===== src/rtl/imem_boot_controller_pkg.sv =====
// Shared definitions for the instruction-memory boot controller: FSM encoding
// and the fixed constants used by the top level and the byte packer.
package imem_boot_controller_pkg;

  typedef enum logic [1:0] {
    StIdle  = 2'd0,
    StLoad  = 2'd1,
    StWrite = 2'd2,
    StRun   = 2'd3
  } state_e;

  localparam int unsigned DefaultAddrW = 10;
  localparam logic [31:0] NopWord      = 32'h0000_0000;
  localparam int unsigned BytesPerWord = 4;

endpackage


===== src/rtl/imem_byte_packer.sv =====
// Packs an accepted byte stream MSB-first into 32-bit words; word_valid_o
// strobes on the byte that completes a word.
module imem_byte_packer
  import imem_boot_controller_pkg::*;
(
  input  logic        clk_i,
  input  logic        rst_ni,
  input  logic        clear_i,
  input  logic        byte_valid_i,
  input  logic [7:0]  byte_i,
  output logic [31:0] word_o,
  output logic        word_valid_o
);

  localparam int unsigned CntW = $clog2(BytesPerWord);
  localparam logic [CntW-1:0] LastByte = CntW'(BytesPerWord - 1);

  logic [CntW-1:0] byte_cnt_q, byte_cnt_d;
  logic [31:0]     word_q, word_d;

  always_comb begin
    byte_cnt_d = byte_cnt_q;
    word_d     = word_q;
    if (clear_i) begin
      byte_cnt_d = '0;
      word_d     = '0;
    end else if (byte_valid_i) begin
      word_d     = {word_q[23:0], byte_i};
      byte_cnt_d = (byte_cnt_q == LastByte) ? '0 : byte_cnt_q + 1'b1;
    end
  end

  always_ff @(posedge clk_i) begin
    if (!rst_ni) begin
      byte_cnt_q <= '0;
      word_q     <= '0;
    end else begin
      byte_cnt_q <= byte_cnt_d;
      word_q     <= word_d;
    end
  end

  assign word_o       = word_q;
  assign word_valid_o = byte_valid_i && !clear_i && (byte_cnt_q == LastByte);

endmodule


===== src/rtl/imem_boot_controller.sv =====
// Boot-load / run sequencer for the instruction memory: streams bytes into
// consecutive words while the CPU is stalled, then routes the PC to memory.
module imem_boot_controller
  import imem_boot_controller_pkg::*;
#(
  parameter int unsigned ADDR_W   = DefaultAddrW,
  parameter logic [31:0] NOP_WORD = NopWord
) (
  input  logic              clk_i,
  input  logic              rst_ni,
  input  logic              load_start_i,
  input  logic [ADDR_W:0]   load_len_i,
  input  logic              rx_valid_i,
  input  logic [7:0]        rx_data_i,
  output logic              rx_ready_o,
  input  logic [31:0]       pc_i,
  output logic [ADDR_W-1:0] imem_addr_o,
  output logic              imem_we_o,
  output logic [31:0]       imem_wdata_o,
  input  logic [31:0]       imem_rdata_i,
  output logic [31:0]       instruction_o,
  output logic              cpu_stall_o,
  output logic              load_done_o,
  output logic              load_error_o,
  output logic              fetch_fault_o
);

  localparam logic [ADDR_W:0] MaxLen = {1'b1, {ADDR_W{1'b0}}};

  state_e            state_q, state_d;
  logic [ADDR_W:0]   len_q, len_d;
  logic [ADDR_W:0]   word_cnt_q, word_cnt_d;
  logic [ADDR_W-1:0] wr_addr_q, wr_addr_d;
  logic              load_done_q, load_done_d;
  logic              load_error_q, load_error_d;

  logic              pack_clear;
  logic              pack_accept;
  logic [31:0]       pack_word;
  logic              pack_word_valid;

  assign pack_accept = rx_valid_i && (state_q == StLoad);

  imem_byte_packer u_packer (
    .clk_i        (clk_i),
    .rst_ni       (rst_ni),
    .clear_i      (pack_clear),
    .byte_valid_i (pack_accept),
    .byte_i       (rx_data_i),
    .word_o       (pack_word),
    .word_valid_o (pack_word_valid)
  );

  always_comb begin
    state_d      = state_q;
    len_d        = len_q;
    word_cnt_d   = word_cnt_q;
    wr_addr_d    = wr_addr_q;
    load_done_d  = 1'b0;
    load_error_d = load_error_q;
    pack_clear   = 1'b0;
    unique case (state_q)
      // RUN shares the IDLE length check so a reload can start straight from RUN.
      StIdle, StRun: begin
        if (load_start_i) begin
          if (load_len_i == '0) begin
            state_d      = StRun;
            load_done_d  = 1'b1;
            load_error_d = 1'b0;
          end else if (load_len_i <= MaxLen) begin
            state_d      = StLoad;
            len_d        = load_len_i;
            word_cnt_d   = '0;
            wr_addr_d    = '0;
            load_error_d = 1'b0;
            pack_clear   = 1'b1;
          end else begin
            state_d      = StIdle;
            load_error_d = 1'b1;
          end
        end
      end
      StLoad: begin
        if (pack_word_valid) state_d = StWrite;
      end
      StWrite: begin
        wr_addr_d  = wr_addr_q + 1'b1;
        word_cnt_d = word_cnt_q + 1'b1;
        if (word_cnt_q + 1'b1 == len_q) begin
          state_d     = StRun;
          load_done_d = 1'b1;
        end else begin
          state_d = StLoad;
        end
      end
      default: state_d = StIdle;
    endcase
  end

  always_ff @(posedge clk_i) begin
    if (!rst_ni) begin
      state_q      <= StIdle;
      len_q        <= '0;
      word_cnt_q   <= '0;
      wr_addr_q    <= '0;
      load_done_q  <= 1'b0;
      load_error_q <= 1'b0;
    end else begin
      state_q      <= state_d;
      len_q        <= len_d;
      word_cnt_q   <= word_cnt_d;
      wr_addr_q    <= wr_addr_d;
      load_done_q  <= load_done_d;
      load_error_q <= load_error_d;
    end
  end

  logic in_run;
  assign in_run = (state_q == StRun);

  assign cpu_stall_o   = !in_run;
  assign rx_ready_o    = (state_q == StLoad);
  assign imem_we_o     = (state_q == StWrite);
  assign imem_wdata_o  = (state_q == StWrite) ? pack_word : '0;
  assign load_done_o   = load_done_q;
  assign load_error_o  = load_error_q;

  assign imem_addr_o   = in_run ? pc_i[ADDR_W+1:2] : wr_addr_q;
  assign instruction_o = in_run ? imem_rdata_i : NOP_WORD;
  assign fetch_fault_o = in_run && ((pc_i[1:0] != 2'b00) || ((pc_i >> (ADDR_W + 2)) != '0));

endmodule


===== config.mk =====
export PLATFORM = asap7
export DESIGN_NAME = imem_boot_controller
export DESIGN_NICKNAME = d
export VERILOG_FILES = /design/src/rtl/imem_boot_controller_pkg.sv /design/src/rtl/imem_byte_packer.sv /design/src/rtl/imem_boot_controller.sv
export SDC_FILE = /design/constraint.sdc
export NUM_CORES = 1
export LEC_CHECK = 0
export ABC_AREA = 1
export BUFFER_PORTS_ARGS = -buffer_cell BUFx4_ASAP7_75t_R
export CORE_ASPECT_RATIO = 2
export CORE_MARGIN = 1
export CORE_UTILIZATION = 45
export CORNER = TC
export DETAILED_ROUTE_END_ITERATION = 16
export GPL_TIMING_DRIVEN = 0
export PLACE_DENSITY = 0.75
export SLEW_MARGIN = 25
export SYNTH_ARGS = -nofsm -noshare
export SYNTH_HDL_FRONTEND = slang
export SYNTH_SLANG_ARGS = --single-unit

===== constraint.sdc =====
# times in ps, capacitances in fF
create_clock -name clk_i -period 290 [get_ports clk_i]
set_input_delay 43.5 -clock clk_i [delete_from_list [all_inputs] [get_ports clk_i]]
set_output_delay 43.5 -clock clk_i [all_outputs]
set_load 10 [all_outputs]

==> summary.md, run 1 <==
| Metric | Value |
|---|---|
| Outcome | finished with violations |
| Failing checks | negative setup slack |
| Adder-cell share of the synthesized area | 0% |
| Final nets | 897 |
| Logic pwr share | 37.5% |
| Final Hold Viols | 0 |
| GRT Resource Usage Total | 9.90% |
| Dpl cell area | 89.5 um2 |
| Fin area | 103 um2 |
| GR Layer Usage M2 | 18.9% |
| Chip Width | 10.8 um |
| Main combinational cell family by area after synthesis | simple AND/OR/NAND/NOR gates |
| Share of layout cells above drive strength 1 | 46.0% |
| Clock-pin slew on the worst setup and hold paths | 24 ps |
| Clock tree buffer depth | 2 |
| Top Ports | 167 |
| # rows | 64 |
| Maximum VDD drop | 3.20 mV |
| Antenna Nets Post-Route | 0 |
| Unrepaired setup endpoints after global routing | yes |
| Slew Limit Fails | 0 |
| Max_cap viols | 0 |
| Num CTS Buffers | 9 |
| Post-Syn Nets | 690 |
| Slack of the critical path | -14.2 ps |
| Most frequent CP cell | BUFx6f |
| Fraction of registers with async set or reset after synthesis | 0% |
| CTS tree | done |
| Worst skew pair latency | 64 ps |
| Area share of the largest cell type after synthesis | 29.6% |
| CP max stage cell | DFFHQNx1 |
| Complex-gate fraction of the synthesized area | 26.5% |
| CP endpoint kind | output pin |
| Area added between synthesis and finish | 50.0% |
| WP data arrival | 261 ps |
| Wirelength per Cell | 1.89 um |
| Seq pwr share | 33.5% |
| First drt pass iteration count | 3 |
| DPL Wire Length | 1380 um |
| Via density | 6.17 |
| GPL Wtd Cong | 0.519 |
| Worst setup SP type | flop |
| Vias in the first global route | 5740 |
| # clock sinks | 70 |
| Syn_area_per_cell | 0.114 um2 |
| Cells after synthesis | 603 |
| M3 usage | 22.3% |
| Clock power frac | 29.0% |
| # diodes | 0 |
| Post-synth top flop | DFFHQNx1 |
| Number of buffers added on ports | 165 |
| Placeable Area | 150 um2 |
| Worst path cell trace | BUFx6f, NOR2x2, BUFx6f, BUFx6f, OA21x2, BUFx6f |
| Hold slack | 20.0 ps |
| Root Driver | BUFx4 |
| First-pass GRT wire length | 2690 um |
| Synth warn | 1 |
| Fmax | 3.29 GHz |
| Initial Utilization | 45.9% |
| Chip height | 19.5 um |
| Crit Path Category | reg -> out |
| Most frequent cell after synthesis | INVx1 |
| Area leader, netlist | DFFHQNx1 |
| XOR/XNOR Fraction of Synth Area | 3.07% |
| Leakage | 129 nW |
| Final wirelength | 1780 um |
| Post-synth top cells | 79 x INVx1, 72 x NOR2x1, 70 x DFFHQNx1 |
| Hold-fix buffers, CTS | 0 |
| Pint | 0.605 mW |
| Synth unique cells | 30 |
| HP Class | in -> reg |
| Synthesized flop and latch total | 70 |
| CP Max Fanout | 7 |
| Die area | 210 um2 |
| Pin slew with the least headroom to its limit | 71.2 ps |
| Dominant cells by area after synthesis | DFFHQNx1 30%, NOR2x1 9.1%, AO21x1 8.2% |
| Grt peak-use layer | M3 |
| Total grt overflow | 0 |
| Final setup vio count | 65 |
| Slew HR | 77.7% |
| Starting DRT DRC Count | 62 |
| Sequential fraction of the synthesis area | 29.6% |
| DR vias | 5820 |
| Crit-path max cell delay | 56 ps |
| Switch share | 34.2% |
| DRC viols | 0 |
| Sw Pwr | 0.315 mW |
| Critical path data required time | 247 ps |
| Post-synthesis simple-gate area fraction | 30.5% |
| Post-synthesis instance area | 69.0 um2 |
| Largest net degree at the start of global routing | 14 |
| Final min period | 304 ps |
| H-Tree Depth | 3 |
| Final period utilization | 105% |
| M4 Use GR | 3.01% |
| Worst-case clock skew | 4.08 ps |
| P per Cell Area | 8900 nW/um2 |
[cell usage in the layout (no fill, tap or decap), drive strengths merged]
cell type,count
NAND3,7
AOI21,41
AND4,1
OAI21,30
AND5,2
INV,84
OR3,21
NAND2,35
NOR3,5
XNOR2,2
OR5,1
AND3,28
DFFHQN,70
XOR2,11
AND2,42
CKINVDC,1
OA211,35
OA21,2
AO21,65
BUF,250
OR4,4
NOR2,78
[worst paths after layout]
kind / from / endpoint / slack, ps / cells after the start
min reg2reg: len_q[7] / len_q[7] / 68 / 2
max: state_q[0] / fetch_fault_o / -14 / 6
min: load_len_i[9] / len_q[9] / 20 / 4
max reg2reg: state_q[0] / load_done_o / 3 / 13
[logic make-up after synthesis]
| logic type | after synthesis |
|---|---|
| XOR/XNOR | 13 |
| AND/OR/NAND/NOR | 222 |
| AO/OA/AOI/OAI | 173 |
| buffers and inverters | 125 |
| flip-flops | 70 |
[layer usage]
layer	wire, um	up-vias
M1	-	2386
M2	571	3046
M3	971	316
M4	165	72
M5	73	0
M6	0	0
M7	0	-
[registers in the layout, summed over array words and instances (netlist names)]
| signal | count |
|---|---|
| u_packer.word_o | 32 |
| load_error_o | 1 |
| len_q | 11 |
| wr_addr_q | 10 |
| u_packer.byte_cnt_q | 2 |
| load_done_o | 1 |
| state_q | 2 |
| word_cnt_q | 11 |
[critical path: cells and delay by family (launching register included)]
kind	cells	cell delay (ps)
AO/OA/AOI/OAI	1	23
flip-flops	1	56
buffers and inverters	4	91
AND/OR/NAND/NOR	1	25
[final cells by class]
| class | count | area, um2 |
|---|---|---|
| inverter | 82 | 3.83 |
| fill | 752 | 46.8 |
| multi-input combinational | 410 | 43.3 |
| sequential | 70 | 20.4 |
| buffer | 42 | 4.59 |
| clock inverter | 3 | 0.525 |
| tap | 128 | 3.73 |
| clock buffer | 13 | 2.11 |
| timing repair buffer | 195 | 24.8 |
[power by group through the flow]
stage / Clock [mW] / Combinational [mW] / Sequential [mW]
3_5_place_dp: 0 / 0.272 / 0.320
4_1_cts: 0.267 / 0.305 / 0.308
6_report: 0.267 / 0.345 / 0.308
5_1_grt: 0.277 / 0.356 / 0.309
3_3_place_gp: 0 / 0.270 / 0.320
2_1_floorplan: 0 / 0.200 / 0.319
[through the flow]
stage / instances / worst slack [ps] / TNS [ps] / power (mW) / util (%)
5_1_grt: 943 / -26.6 / -1339 / 0.942 / 68.8
2_1_floorplan: 603 / 9.83 / 0 / 0.519 / -
3_3_place_gp: 896 / -27.1 / -309 / 0.589 / 59.6
3_5_place_dp: 896 / -27.8 / -346 / 0.592 / 59.6
4_1_cts: 925 / -17.3 / -384 / 0.880 / 64.7
6_report: 943 / -14.2 / -460 / 0.920 / 68.8
[timing repair]
item	in CTS	in global routing
pin swaps	3	9
gates cloned	5	5
setup endpoints to repair	80	136
gates resized for setup	166	77
setup buffers	8	14
Power figures use the tool's default switching activity.
==> run 2, diff against run 1 <==
--- a/config.mk
+++ b/config.mk
@@ -13,7 +13,7 @@
 export CORNER = TC
 export DETAILED_ROUTE_END_ITERATION = 16
 export GPL_TIMING_DRIVEN = 0
-export PLACE_DENSITY = 0.75
+export PLACE_DENSITY = 0.72
 export SLEW_MARGIN = 25
 export SYNTH_ARGS = -nofsm -noshare
 export SYNTH_HDL_FRONTEND = slang
==> constraint.sdc (replaced) <==
# times in ps, capacitances in fF
create_clock -name clk_i -period 330 [get_ports clk_i]
set_input_delay 49.5 -clock clk_i [delete_from_list [all_inputs] [get_ports clk_i]]
set_output_delay 49.5 -clock clk_i [all_outputs]
set_load 10 [all_outputs]
==> summary.md, run 2 (synthesized netlist as in run 1, its figures left out) <==
| Metric | Value |
|---|---|
| Wire length on M3 | 921 um |
| Largest net degree at the start of global routing | 14 |
| Worst Reg-to-Reg Cells | 10 |
| Most frequent cells in the layout | 167 x BUFx4, 77 x INVx1, 71 x NOR2x1 |
| Clock-pin slew on the worst setup and hold paths | 26 ps |
| Maximum VDD drop | 3.27 mV |
| # rows | 64 |
| Worst-case clock skew | 5.28 ps |
| Via density | 6.19 |
| H-Tree Depth | 3 |
| Slew Limit Fails | 0 |
| Share of layout cells above drive strength 1 | 42.4% |
| CTS tree | done |
| Pin slew with the least headroom to its limit | 77.0 ps |
| Slack of the critical path | 11.5 ps |
| Final nets | 872 |
| Worst skew pair latency | 64 ps |
| Placement Setup Slack | 9.68 ps |
| HP Class | in -> reg |
| M4 WL | 167 um |
| Dpl cell area | 89.5 um2 |
| CP endpoint kind | output pin |
| Worst setup SP type | flop |
| Top Ports | 167 |
| Chip height | 19.5 um |
| Placeable Area | 150 um2 |
| Fmax | 3.14 GHz |
| Critical path data required time | 281 ps |
| Commonest non-fill, non-tap cell in the layout | BUFx4 |
| Total grt overflow | 0 |
| Outcome | finished, final reports clean |
| Area added between synthesis and finish | 35.4% |
| DR vias | 5678 |
| Hold path cells | 4 |
| Hold-fix buffers, CTS | 0 |
| Final setup vio count | 0 |
| P per Cell Area | 8220 nW/um2 |
| CP Max Fanout | 10 |
| First-pass GRT wire length | 2670 um |
| Cell family with most CP delay | buffers and inverters |
| Worst path bufs/invs | 5 |
| Fin area | 93.4 um2 |
| Antenna Nets Post-Route | 0 |
| Total Power | 0.767 mW |
| GRT Resource Usage Total | 9.72% |
| Max_cap viols | 0 |
| # diodes | 0 |
| Crit Path Category | reg -> out |
| Final min period | 319 ps |
| Chip Width | 10.8 um |
| Most frequent CP cell | BUFx6f |
| Vias in the first global route | 5693 |
| Num CTS Buffers | 9 |
| Root Driver | BUFx4 |
| Wirelength per Cell | 1.84 um |
| Final wirelength | 1690 um |
| Final period utilization | 96.5% |
| CP max stage cell | DFFHQNx1 |
| GPL Wtd Cong | 0.537 |
| Clock tree buffer depth | 2 |
| DPL Wire Length | 1400 um |
| Leakage | 101 nW |
| Die area | 210 um2 |
| # clock sinks | 70 |
| Final Hold Viols | 0 |
| DRC viols | 0 |
| DRT M2 WL | 561 um |
| WP depth | 7 |
| Fin util | 62.1% |
| Crit-path max cell delay | 55 ps |
| WP data arrival | 269 ps |
| Fill count | 834 |
| First drt pass iteration count | 3 |
| Number of buffers added on ports | 165 |
| Worst path cell trace | BUFx6f, INVx3, NOR2x2, INVx4, BUFx6f, NOR2x1, BUFx4 |
| Slew HR | 75.9% |
| Unrepaired setup endpoints after global routing | yes |
| Initial Utilization | 45.9% |
| Starting DRT DRC Count | 70 |
| Max reg flops | 32 |
[run 2: cell type report]
cell class	count	area [um2]	share of cell area, %
sequential	70	20.4	21.9
clock buffer	13	2.30	2.47
multi-input combinational	408	41.5	44.4
timing repair buffer	171	17.5	18.7
tap	128	3.73	4.00
clock inverter	3	0.496	0.531
inverter	82	3.70	3.97
buffer	43	3.76	4.03
[run 2: timing repair]
item                                    4_1_cts  5_1_grt
gates cloned                                  0        1
gates resized for setup                      15       11
setup buffers                                 5        0
endpoints found under the setup margin       73       60
pin swaps                                     1        1
[run 2: final timing paths]
kind                 startpoint  slack [ps]                to
setup / recovery     state_q[0]          11  imem_wdata_o[31]
hold / removal    load_len_i[5]          26          len_q[5]
setup reg to reg  word_cnt_q[2]          20       load_done_o
hold reg to reg        len_q[7]          66          len_q[7]
[run 2: metrics by stage]
stage	instances	hold slack, ps	setup TNS (ps)
2_1_floorplan	603	64.6	0
3_5_place_dp	896	66.5	0
6_report	918	25.9	0
5_1_grt	918	24.4	-1.03
4_1_cts	917	24.8	0
3_3_place_gp	896	66.5	0
[run 2: layer usage]
layer  vias to the layer above  share of wire (%)  GRT usage [%]
M3                         309                 54           22.8
M1                        2334                  -              -
M2                        2988                 33           18.3
M4                          47                9.9           3.05
M5                           0                2.4           2.29
M7                           -                  0              0
M6                           0                  0              0
[run 2: where the power goes]
| group | internal (mW) | switching (mW) |
|---|---|---|
| registers | 0.264 | 0.00688 |
| clock network | 0.147 | 0.102 |
| logic | 0.0964 | 0.151 |
| total | 0.507 | 0.259 |
[run 2: worst register-to-register path: stages (launching register included)]
cell	delay, ps
DFFHQNx1	74
NOR2x1	43
NAND3x2	41
NOR2x2	23
NAND2x1	22
NAND2x1	17
AOI21x1	16
NOR2x1	15
NOR2x1	14
NAND2x1	15
AOI21x1	15
